[config.mk]
export PLATFORM = ihp-sg13g2
export DESIGN_NAME = cu_fsm
export DESIGN_NICKNAME = d
export VERILOG_FILES = /design/src/rtl/cu_fsm.sv
export SDC_FILE = /design/constraint.sdc
export NUM_CORES = 1
export LEC_CHECK = 0
export BUFFER_PORTS_ARGS = -buffer_cell sg13g2_buf_2
export CAP_MARGIN = 15
export CORE_AREA = 20 20 83 86
export CTS_BUF_LIST = sg13g2_buf_4
export DETAILED_ROUTE_END_ITERATION = 8
export DIE_AREA = 0 0 103 106
export PLACE_DENSITY = 0.34
export SETUP_SLACK_MARGIN = 0.1
export SYNTH_ARGS = -nofsm -noshare
export SYNTH_HDL_FRONTEND = slang
export SYNTH_SLANG_ARGS = --single-unit
[constraint.sdc]
create_clock -name CLK -period 1 [get_ports CLK]
set_input_delay 0.1 -clock CLK [delete_from_list [all_inputs] [get_ports CLK]]
set_output_delay 0.1 -clock CLK [all_outputs]
set_load 0.01 [all_outputs]
[src/rtl/cu_fsm.sv]
// Multicycle control unit: FETCH/EXEC (+WRITEBACK for loads), with an INTR state for interrupt entry.
// Latency: 2 cycles per instruction, 3 for loads, +1 for interrupt entry. There is no backpressure, because the unit advances every cycle.
module cu_fsm (
    input  logic       CLK,
    input  logic       RST,
    input  logic [6:0] OPCODE,
    input  logic [2:0] FUNCT3,
    input  logic       INTR,
    input  logic       CSR_MIE,
    output logic       PCWrite,
    output logic       regWrite,
    output logic       memWE2,
    output logic       memRDEN1,
    output logic       memRDEN2,
    output logic       reset,
    output logic       csr_WE,
    output logic       int_taken,
    output logic       mret_exec,
    output logic [2:0] STATE
);

    localparam logic [2:0] ST_INIT  = 3'd0;
    localparam logic [2:0] ST_FETCH = 3'd1;
    localparam logic [2:0] ST_EXEC  = 3'd2;
    localparam logic [2:0] ST_WB    = 3'd3;
    localparam logic [2:0] ST_INTR  = 3'd4;

    localparam logic [6:0] OP_LOAD   = 7'b0000011;
    localparam logic [6:0] OP_STORE  = 7'b0100011;
    localparam logic [6:0] OP_BRANCH = 7'b1100011;
    localparam logic [6:0] OP_IMM    = 7'b0010011;
    localparam logic [6:0] OP_REG    = 7'b0110011;
    localparam logic [6:0] OP_LUI    = 7'b0110111;
    localparam logic [6:0] OP_AUIPC  = 7'b0010111;
    localparam logic [6:0] OP_JAL    = 7'b1101111;
    localparam logic [6:0] OP_JALR   = 7'b1100111;
    localparam logic [6:0] OP_SYSTEM = 7'b1110011;

    logic [2:0] state_q;
    logic [2:0] state_nxt;
    logic       irq_pending;

    assign irq_pending = INTR & CSR_MIE;
    assign STATE       = state_q;

    always_ff @(posedge CLK) begin
        if (RST) begin
            state_q <= ST_INIT;
        end else begin
            state_q <= state_nxt;
        end
    end

    always_comb begin
        state_nxt = ST_INIT;
        case (state_q)
            ST_INIT:  state_nxt = ST_FETCH;
            ST_FETCH: state_nxt = ST_EXEC;
            ST_EXEC: begin
                // Loads always complete their writeback before an interrupt may be taken.
                if (OPCODE == OP_LOAD) begin
                    state_nxt = ST_WB;
                end else begin
                    state_nxt = irq_pending ? ST_INTR : ST_FETCH;
                end
            end
            ST_WB:    state_nxt = irq_pending ? ST_INTR : ST_FETCH;
            ST_INTR:  state_nxt = ST_FETCH;
            default:  state_nxt = ST_INIT;
        endcase
    end

    always_comb begin
        PCWrite   = 1'b0;
        regWrite  = 1'b0;
        memWE2    = 1'b0;
        memRDEN1  = 1'b0;
        memRDEN2  = 1'b0;
        reset     = 1'b0;
        csr_WE    = 1'b0;
        int_taken = 1'b0;
        mret_exec = 1'b0;
        case (state_q)
            ST_INIT:  reset    = 1'b1;
            ST_FETCH: memRDEN1 = 1'b1;
            ST_EXEC: begin
                case (OPCODE)
                    OP_LOAD: memRDEN2 = 1'b1;
                    OP_STORE: begin
                        memWE2  = 1'b1;
                        PCWrite = 1'b1;
                    end
                    OP_IMM, OP_REG, OP_LUI, OP_AUIPC, OP_JAL, OP_JALR: begin
                        PCWrite  = 1'b1;
                        regWrite = 1'b1;
                    end
                    OP_SYSTEM: begin
                        PCWrite = 1'b1;
                        case (FUNCT3)
                            3'b001, 3'b010, 3'b011: begin
                                regWrite = 1'b1;
                                csr_WE   = 1'b1;
                            end
                            3'b000:  mret_exec = 1'b1;
                            default: ;
                        endcase
                    end
                    // Branches and unrecognised opcodes only advance the PC.
                    default: PCWrite = 1'b1;
                endcase
            end
            ST_WB: begin
                regWrite = 1'b1;
                PCWrite  = 1'b1;
            end
            ST_INTR: begin
                int_taken = 1'b1;
                PCWrite   = 1'b1;
            end
            default: ;
        endcase
    end

endmodule

**After elaboration in Yosys (flattened, before gate mapping)**

Cells that the tools add are included.

- Register bits: 3
- Input port bits: 14
- Output and inout bits: 12
- Word-level logic and storage cells: 44

- Eq/ne operators: 16
- Mux-type cells: 20
- Bitwise logic cells: 1
- Reductions and logical operators: 6

Operators by type and width:

| operator | number |
|---|---|
| $eq A7 B6 Y1 const B | 3 |
| $eq A7 B7 Y1 const B | 3 |
| $eq A7 B5 Y1 const B | 2 |
| $mux W1 | 14 |
| $eq A3 B2 Y1 const B | 4 |
| $pmux W3 S4 | 1 |
| $eq A7 B2 Y1 const B | 1 |
| $eq A3 B1 Y1 const B | 2 |
| $logic_not A3 Y1 | 2 |
| $mux W3 | 2 |
| $pmux W1 S2 | 3 |
| $reduce_or A6 Y1 | 1 |
| $reduce_or A2 Y1 | 2 |
| $eq A3 B3 Y1 const B | 1 |
| $reduce_or A3 Y1 | 1 |
| $and A1 B1 Y1 | 1 |

**Logic depth before layout (Yosys ltp)**

Gate-level depths: netlist (run 1).

- Word-level depth: 5
- Gate-level depth with buffers: 4
- Gate-level depth less buffers: 4

**Worst setup path before layout (run 1)**

OpenSTA, ideal clock, no wires.

- Path kind: reg2reg
- Start point: register state_q[1] (netlist: STATE[1])
- End point: register state_q[0] (netlist: STATE[0])
- Library setup time: 0.138 ns
- Arrival time: 0.865 ns
- Data required time: 0.862 ns
- Slack: -0.003 ns
- Stages on the path, launching flop included: 5
- Path buffers: 0
- Period minus slack after synthesis: 1.003 ns
- Cell sequence: dfrbpq_1 nor2b_2 nand4_1 or4_1 a221oi_1

- Word-level cells in the longest chain between the ends: 3
- Elaborated cells on any way between the ends: 7
- Classes of those cells: eq/ne: 4; mux: 1; reduce/logical: 2

Ends and longest elaborated chain:

| what | RTL line | source |
|---|---|---|
| start: declaration | 39 | `logic [2:0] state_q;` |
| start signal: assignment | 50 | `state_q <= state_nxt;` |
| $eq A3 B3 Y1 or $logic_not A3 Y1 (tied branches) | 56 | `case (state_q)` |
| $reduce_or A2 Y1 (no source line) | n/a |  |
| $pmux W3 S4 * | 56 |  |

Mark *: on every way between the ends. The rest lies on a longest branch, timed or not.
A chain may end at the register's enable or synchronous reset.

**Worst setup path after layout (run 1)**

- Start point: register state_q[0] (netlist: STATE[0])
- End point: output port mret_exec

- Word-level cells in the longest chain between the ends: 2

Ends and longest elaborated chain:

| what | RTL line | source |
|---|---|---|
| $eq A3 B2 Y1 | 83 | `case (state_q)` |
| $mux W1 | 83 |  |
| end: declaration | 18 | `output logic mret_exec,` |

Every way passes these cells.

==> results of run 1 <==
## synth_stat cells, types with 2 or more instances
cell type	number	area (um2)
a221oi_1	2	29.0
nand4_1	2	21.8
nor2_1	4	29.0
inv_1	5	27.2
dfrbpq_1	3	147
o21ai_1	2	18.1
nor3_1	3	27.2
nor4_1	3	32.7
nand2_1	5	36.3
## through the flow
| stage | power (mW) | setup WS, ns | std cells | area [um2] |
|---|---|---|---|---|
| 6_report | 0.417 | -0.0554 | 80 | 891 |
| 5_1_grt | 0.443 | -0.129 | 80 | 891 |
| 4_1_cts | 0.422 | -0.0674 | 80 | 884 |
| 3_5_place_dp | 0.263 | 0.00769 | 73 | 782 |
| 3_3_place_gp | 0.263 | 0.00570 | 73 | 782 |
| 2_1_floorplan | 0.212 | 0.0370 | 43 | 519 |
## cell usage in the layout, fill, tap and decap left out, drive strengths merged, types with 2 or more instances in the layout
cell,n
inv,6
nor4,3
a221oi,2
nand4,2
dfrbpq,3
o21ai,2
nand2,5
nor2b,2
buf,36
nor3,4
nor2,4
tiehi,3
or2,2
## worst paths after layout
kind | from | to | slack (ns) | cells past startpoint
worst max-delay path | STATE[0] | mret_exec | -0.06 | 5
worst min-delay path | RST | STATE[0] | 0.08 | 2
worst max register to register | STATE[0] | STATE[0] | 0.01 | 5
worst min register to register | STATE[2] | STATE[2] | 0.42 | 4
## power breakdown
part           total (mW)  internal (mW)  switching (mW)
clock network       0.152          0.112          0.0406
logic              0.0896         0.0427          0.0469
registers           0.175          0.173         0.00228
## layer usage
metal / wire length (um) / GRT usage, % / vias to the layer above
Metal4: 9 / 0 / 0
Metal3: 874 / 3.98 / 2
Metal1: - / - / 224
Metal2: 970 / 5.75 / 165
Metal5: 0 / 0 / -
## what timing repair did
action / 4_1_cts / 5_1_grt
setup endpoints to repair: 8 / 11
pin swaps: 2 / 1
setup buffers: 3 / 0
cloned: 0 / 0
gates resized for setup: 5 / 2
## cells by family (layout without fill, tap and decap cells)
kind of cell           count (synthesis)  count (layout)  share of synthesized area [%]
flip-flops                             3               3                           29.3
AND/OR/NAND/NOR                       27              27                           52.5
buffers and inverters                  5              42                           5.43
AO/OA/AOI/OAI                          5               5                           11.2
other                                  1               3                           1.45
## cell type report
cell class | count | area (um2)
Clock inverter | 1 | 5.44
Tie cell | 3 | 21.8
Inverter | 5 | 27.2
Sequential cell | 3 | 151
Multi-Input combinational cell | 32 | 354
Fill cell | 297 | 2880
Clock buffer | 3 | 43.5
Timing Repair Buffer | 33 | 288
==> results.txt, run 1 <==
Syn. warnings: 1
CP Cell Sequence: nor3_2, nand4_1, buf_2, nor4_2, buf_2
GP Congestion: 0.515
P per Cell Area: 468 nW/um2
Synth unique cells: 21
CP max-delay cell: dfrbpq_2
Gr ovfl total: 0
Initial antenna violation count: 0
CTS clk-pin slew, worst paths: 0.03 ns
HP Class: in -> reg
H-Tree Depth: 1
Slew margin rel.: 92.8%
GRT Overall Usage: 2.37%
RSZ-0062 raised after global routing: true
Die H: 106 um
Seq/Total Area, Yosys: 29.3%
Post-DRT Antenna Nets: 0
Worst path max stage delay: 0.18 ns
Minimum clock period: 1.06 ns
CTS tree: done
Max capacitance violation total: 0
Syn_area_per_cell: 12.2 um2
P&R area growth vs syn: 77.9%
Via Count: 391
WS Path Type: reg -> out
Clock buffer depth: 2
# diodes: 0
Largest net degree at the start of global routing: 7
Slew Viols, Final: 0
Initial DRT Pass Iterations: 2
Status: finished, violations left
Global-route wire length before repair: 2.65 mm
Routed wire per std cell: 23.2 um
Boundary pin count: 26
Setup_tns: -0.136 ns
Vias in the first global route: 419
Worst slew pin tran: 0.180 ns
Utilization after layout: 23.6%
Crit-path max FO: 3
Cell area after synthesis: 501 um2
CP startpoint kind: register
CP top delay family: simple AND/OR/NAND/NOR gates
# hold bufs at CTS: 0
WP data arrival: 0.96 ns
I/O Buffers: 25
Failing checks: setup timing
CTS buffer count: 3
Fmax: 0.948 GHz
Fin Hold WS: 0.0792 ns
CP most frequent cell: buf_2
Tcrit/Tclk final: 106%
Skew-Pair Late Insertion Delay: 0.15 ns
Clock sink count: 3
Leakage: 178 nW
Total length of routed wires: 1.85 mm
Worst VDD drop: 0.00402 V
# setup viols final: 4
Post-DP HPWL: 1.63 mm
Syn Inst Count: 41
Final net count: 95
Worst Path Required: 0.90 ns
Effective utilization at floorplan: 13.3%
Die area: 10900 um2
Share of layout cells above drive strength 1: 50.0%
Max-fanout violation count: 0
Tap Count: 0
Core ar.: 3770 um2
Vias per inst: 4.89
Final clock skew: 0.00187 ns
CP Capture Type: output port
Chip width: 103 um
Violation count after the first detailed-route iteration: 31
Largest register FFs: 3
Fin. Hold Viols: 0
Setup ws final: -0.0554 ns
WP buf/inv: 2
Residual DRC: 0
Top FF cell, synth: dfrbpq_1
Root buf cell: buf_4
Standard-cell rows: 16
Number of synthesized register bits: 3
Note: power is estimated with default switching activity, not from simulation.
==> run 2, diff against run 1 <==
--- a/config.mk
+++ b/config.mk
@@ -11,7 +11,7 @@
 export CTS_BUF_LIST = sg13g2_buf_4
 export DETAILED_ROUTE_END_ITERATION = 8
 export DIE_AREA = 0 0 103 106
-export PLACE_DENSITY = 0.34
+export PLACE_DENSITY = 0.33
 export SETUP_SLACK_MARGIN = 0.1
 export SYNTH_ARGS = -nofsm -noshare
 export SYNTH_HDL_FRONTEND = slang
==> constraint.sdc (replaced) <==
create_clock -name CLK -period 1.18 [get_ports CLK]
set_input_delay 0.177 -clock CLK [delete_from_list [all_inputs] [get_ports CLK]]
set_output_delay 0.177 -clock CLK [all_outputs]
set_load 0.01 [all_outputs]
==> run 2 against run 1 <==
The run now ends clean. Power decreased by 16%. Register-to-register slack improved by 0.18 ns. Wire length shrank 0.76%. Largest power group unchanged.
==> results.txt, run 2 (synthesis gave the netlist of run 1 again) <==
Status: complete, no violations
Post-DRT Antenna Nets: 0
WL Metal3: 843 um
WP buf/inv: 3
CP most frequent cell: buf_2
Post-DP HPWL: 1.57 mm
Routed Metal2 length: 997 um
Violation count after the first detailed-route iteration: 14
# setup viols final: 0
Max-fanout violation count: 0
Place WS: 0.0949 ns
Core ar.: 3770 um2
CP max-delay cell: dfrbpq_2
Hold depth: 2
Slew Viols, Final: 0
GP Congestion: 0.535
Global-route wire length before repair: 2.71 mm
Fill cell count: 293
CP top delay family: simple AND/OR/NAND/NOR gates
Setup ws final: 0.0738 ns
Minimum clock period: 1.11 ns
Gr ovfl total: 0
I/O Buffers: 25
FF-to-FF path depth: 5
Top Layer Used: Metal3
Final clock skew: 0.000752 ns
Share of layout cells above drive strength 1: 46.9%
Vias per inst: 4.69
Fmax: 0.904 GHz
Standard-cell rows: 16
Via Count: 380
P&R area growth vs syn: 79.3%
WL Metal4: 0 um
Final net count: 96
Leakage: 179 nW
Slew margin rel.: 94.6%
Clock buffer depth: 2
Die area: 10900 um2
WP data arrival: 0.93 ns
Max capacitance violation total: 0
Most common cell after layout, fill and taps aside: buf_2
CTS tree: done
Worst r2r src: STATE[1]
Routed wire per std cell: 22.7 um
GRT Overall Usage: 2.40%
Largest register FFs: 3
Tcrit/Tclk final: 93.7%
Die H: 106 um
Worst VDD drop: 0.00643 V
Worst path max stage delay: 0.18 ns
# diodes: 0
Worst Path Required: 1.00 ns
CTS buffer count: 3
Skew-Pair Late Insertion Delay: 0.15 ns
CTS clk-pin slew, worst paths: 0.03 ns
FF-to-FF End: STATE[0]
Commonest cells after routing, fill and taps aside: buf_2 (27), buf_1 (7), inv_1 (6), nand2_1 (4), nor2_1 (4)
Vias in the first global route: 425
Clock sink count: 3
Min-delay src: RST
HP Class: in -> reg
# hold bufs at CTS: 0
WS Path Type: reg -> out
RSZ-0062 raised after global routing: true
Fin Hold WS: 0.158 ns
Largest net degree at the start of global routing: 7
Hold EP: STATE[0]
P per Cell Area: 392 nW/um2
Total length of routed wires: 1.84 mm
Effective utilization at floorplan: 13.3%
Tap Count: 0
Crit-path max FO: 3
Non-filler instance count after layout: 81
Worst slew pin tran: 0.135 ns
CP startpoint kind: register
Initial antenna violation count: 0
CP Capture Type: output port
Root buf cell: buf_4
CP Cell Sequence: nor2b_2, nand4_1, buf_2, buf_1, nor2b_1, buf_2
Chip width: 103 um
Flop2flop setup slack: 0.19 ns
Initial DRT Pass Iterations: 3
Residual DRC: 0
H-Tree Depth: 1
Fin. Hold Viols: 0
Boundary pin count: 26
Inst Count DP: 72
run 2: layout make-up:
| class | instances | area, um2 | share of cell area, % |
|---|---|---|---|
| tie cells | 3 | 21.8 | 2.42 |
| inverters | 5 | 27.2 | 3.03 |
| repair buffers | 34 | 296 | 32.9 |
| flip-flops and latches | 3 | 149 | 16.6 |
| clock inverters | 1 | 5.44 | 0.606 |
| clock buffers | 3 | 43.5 | 4.85 |
| multi-input cells | 32 | 356 | 39.6 |
run 2: metal layers:
layer	GRT usage (%)	up-vias
Metal2	5.66	153
Metal1	-	227
Metal4	0	0
Metal5	0	-
Metal3	4.15	0
run 2: power by group:
group	internal [mW]	switching, mW	total, mW
logic	0.0371	0.0399	0.0770
registers	0.145	0.00191	0.147
clock network	0.0946	0.0331	0.128
run 2: worst max path at each step:
stage	start	to	depth (start not counted)
after floorplan	STATE[1]	STATE[0]	4
after global placement	STATE[1]	mret_exec	5
after detailed placement	STATE[1]	memWE2	5
after CTS	STATE[0]	memRDEN2	5
after global routing	STATE[1]	csr_WE	6
final	STATE[1]	csr_WE	6
run 2: through the flow:
| step | TNS [ns] | utilization, % | power, mW | instance area, um2 |
|---|---|---|---|---|
| floorplan | 0 | - | 0.178 | 515 |
| detailed placement | 0 | 20.4 | 0.220 | 771 |
| global placement | 0 | 20.4 | 0.220 | 771 |
| finish | 0 | 23.8 | 0.352 | 898 |
| CTS | 0 | 23.2 | 0.353 | 875 |
| global route | -0.0855 | 23.8 | 0.373 | 898 |
run 2: repair_timing:
action / in CTS / in global routing
gates cloned: 0 / 0
setup endpoints to repair: 4 / 7
setup buffers: 4 / 1
pin swaps: 4 / 5
resized for setup: 4 / 3
==> run 3, diff against run 2 <==
==> constraint.sdc (replaced) <==
create_clock -name CLK -period 1.4 [get_ports CLK]
set_input_delay 0.21 -clock CLK [delete_from_list [all_inputs] [get_ports CLK]]
set_output_delay 0.21 -clock CLK [all_outputs]
set_load 0.01 [all_outputs]
==> run 3 against run 2 <==
Hold slack gained 0.033 ns. Design area down 4.0%. Non-clock buffer count fell by 3. Wire length is 2.9% higher.
==> results.txt, run 3 (synthesis gave the netlist of run 1 again) <==
GRT Metal3 Usage: 4.31%
Boundary pin count: 26
Standard-cell rows: 16
# diodes: 0
Gr busiest metal: Metal2
WS Path Type: reg -> out
Clock power share: 37.3%
CTS buffer count: 3
Residual DRC: 0
FF-to-FF End: STATE[0]
Gr ovfl total: 0
Fill cell count: 297
Min-delay src: RST
HP Class: in -> reg
Comb power frac: 19.9%
Total length of routed wires: 1.89 mm
Minimum clock period: 1.23 ns
Fmax: 0.814 GHz
Share of layout cells above drive strength 1: 46.2%
Clock sink count: 3
Pint: 0.232 mW
Metal2 GRT Util: 5.70%
Vias in the first global route: 392
Commonest cells after routing, fill and taps aside: buf_2 (26), inv_1 (6), nand2_1 (5), buf_1 (5), nor2_1 (4)
Routed wire per std cell: 24.3 um
H-Tree Depth: 1
Setup_tns: 0 ns
FF-to-FF path depth: 5
Worst VDD drop: 0.00644 V
Flop2flop setup slack: 0.32 ns
Dpl cell area: 742 um2
Worst r2r src: STATE[1]
Die area: 10900 um2
Max capacitance violation total: 0
Tcrit/Tclk final: 87.8%
CTS clk-pin slew, worst paths: 0.03 ns
Utilization after layout: 22.8%
Hold depth: 2
Die H: 106 um
Fin. Hold Viols: 0
Worst Path Required: 1.19 ns
Vias per inst: 4.95
Largest register FFs: 3
Clock buffer depth: 2
GP Congestion: 0.525
P&R area growth vs syn: 72.1%
Final net count: 93
Tap Count: 0
Leakage: 180 nW
Crit-path max FO: 4
RSZ-0062 raised after global routing: false
CP startpoint kind: register
Sw Pwr: 0.0659 mW
Via Count: 386
Sequential Area: 151 um2
Initial antenna violation count: 0
Largest net degree at the start of global routing: 8
Core ar.: 3770 um2
Sequential share of power: 42.8%
Status: complete, no violations
Global-route wire length before repair: 2.71 mm
CTS tree: done
Chip width: 103 um
Worst slew pin tran: 0.165 ns
Fin area: 862 um2
Sw Share: 22.1%
Hold EP: STATE[2]
Power Total: 0.298 mW
Metal4 Use GR: 0%
Skew-Pair Late Insertion Delay: 0.15 ns
# hold bufs at CTS: 0
Slew margin rel.: 93.4%
Violation count after the first detailed-route iteration: 29
Area of the multi-input gates: 341 um2
GRT Overall Usage: 2.46%
P per Cell Area: 346 nW/um2
Final clock skew: 0.00266 ns
Effective utilization at floorplan: 13.3%
Max-fanout violation count: 0
Post-DP HPWL: 1.57 mm
CP Capture Type: output port
Initial DRT Pass Iterations: 2
# setup viols final: 0
Root buf cell: buf_4
WP data arrival: 1.02 ns
Slew Viols, Final: 0
Fin Hold WS: 0.191 ns
Most common cell after layout, fill and taps aside: buf_2
Post-DRT Antenna Nets: 0
I/O Buffers: 25
## run 3: power groups by stage
stage / Clock [mW] / Combinational, mW / Sequential (mW)
4_1_cts: 0.114 / 0.0567 / 0.126
6_report: 0.111 / 0.0594 / 0.128
3_3_place_gp: 0 / 0.0573 / 0.127
2_1_floorplan: 0 / 0.0228 / 0.127
5_1_grt: 0.124 / 0.0666 / 0.129
3_5_place_dp: 0 / 0.0563 / 0.127
## run 3: final cells by class
class | instances | area share [%]
clock buffer | 3 | 5.05
clock inverter | 1 | 0.632
inverter | 5 | 3.16
multi-input combinational | 32 | 39.6
sequential | 3 | 17.5
tie | 3 | 2.53
timing repair buffer | 31 | 31.6
## run 3: how the worst max path moves through the flow
stage / to / startpoint / slack [ns]
after global placement: memRDEN2 / OPCODE[2] / 0.21
after global routing: memRDEN2 / STATE[0] / 0.10
after detailed placement: memRDEN2 / OPCODE[2] / 0.17
final: memRDEN2 / STATE[1] / 0.17
after CTS: memWE2 / STATE[1] / 0.12
after floorplan: memRDEN2 / STATE[1] / 0.39
## run 3: critical path, stage by stage (launching register included)
cell and delay (ns):
dfrbpq_2 0.20, nor2b_2 0.12, nand4_1 0.14, buf_1 0.10, or4_1 0.19, inv_1 0.04
buf_2 0.08
## run 3: routing by layer
metal	up-vias	wire, um
Metal2	168	977
Metal1	218	-
Metal3	0	916
Metal4	0	0
Metal5	-	0
## run 3: repair_timing
item                                   CTS  global route
pin swaps                                1             2
resized for setup                        0             5
setup buffers                            2             4
setup endpoints to repair                2             4
endpoints found under the hold margin    0             0
## run 3: metrics by stage
stage / std cells / setup slack (ns)
after floorplan: 43 / 0.390
after global placement: 68 / 0.212
after detailed placement: 68 / 0.173
after CTS: 74 / 0.120
after global routing: 78 / 0.102
final: 78 / 0.171
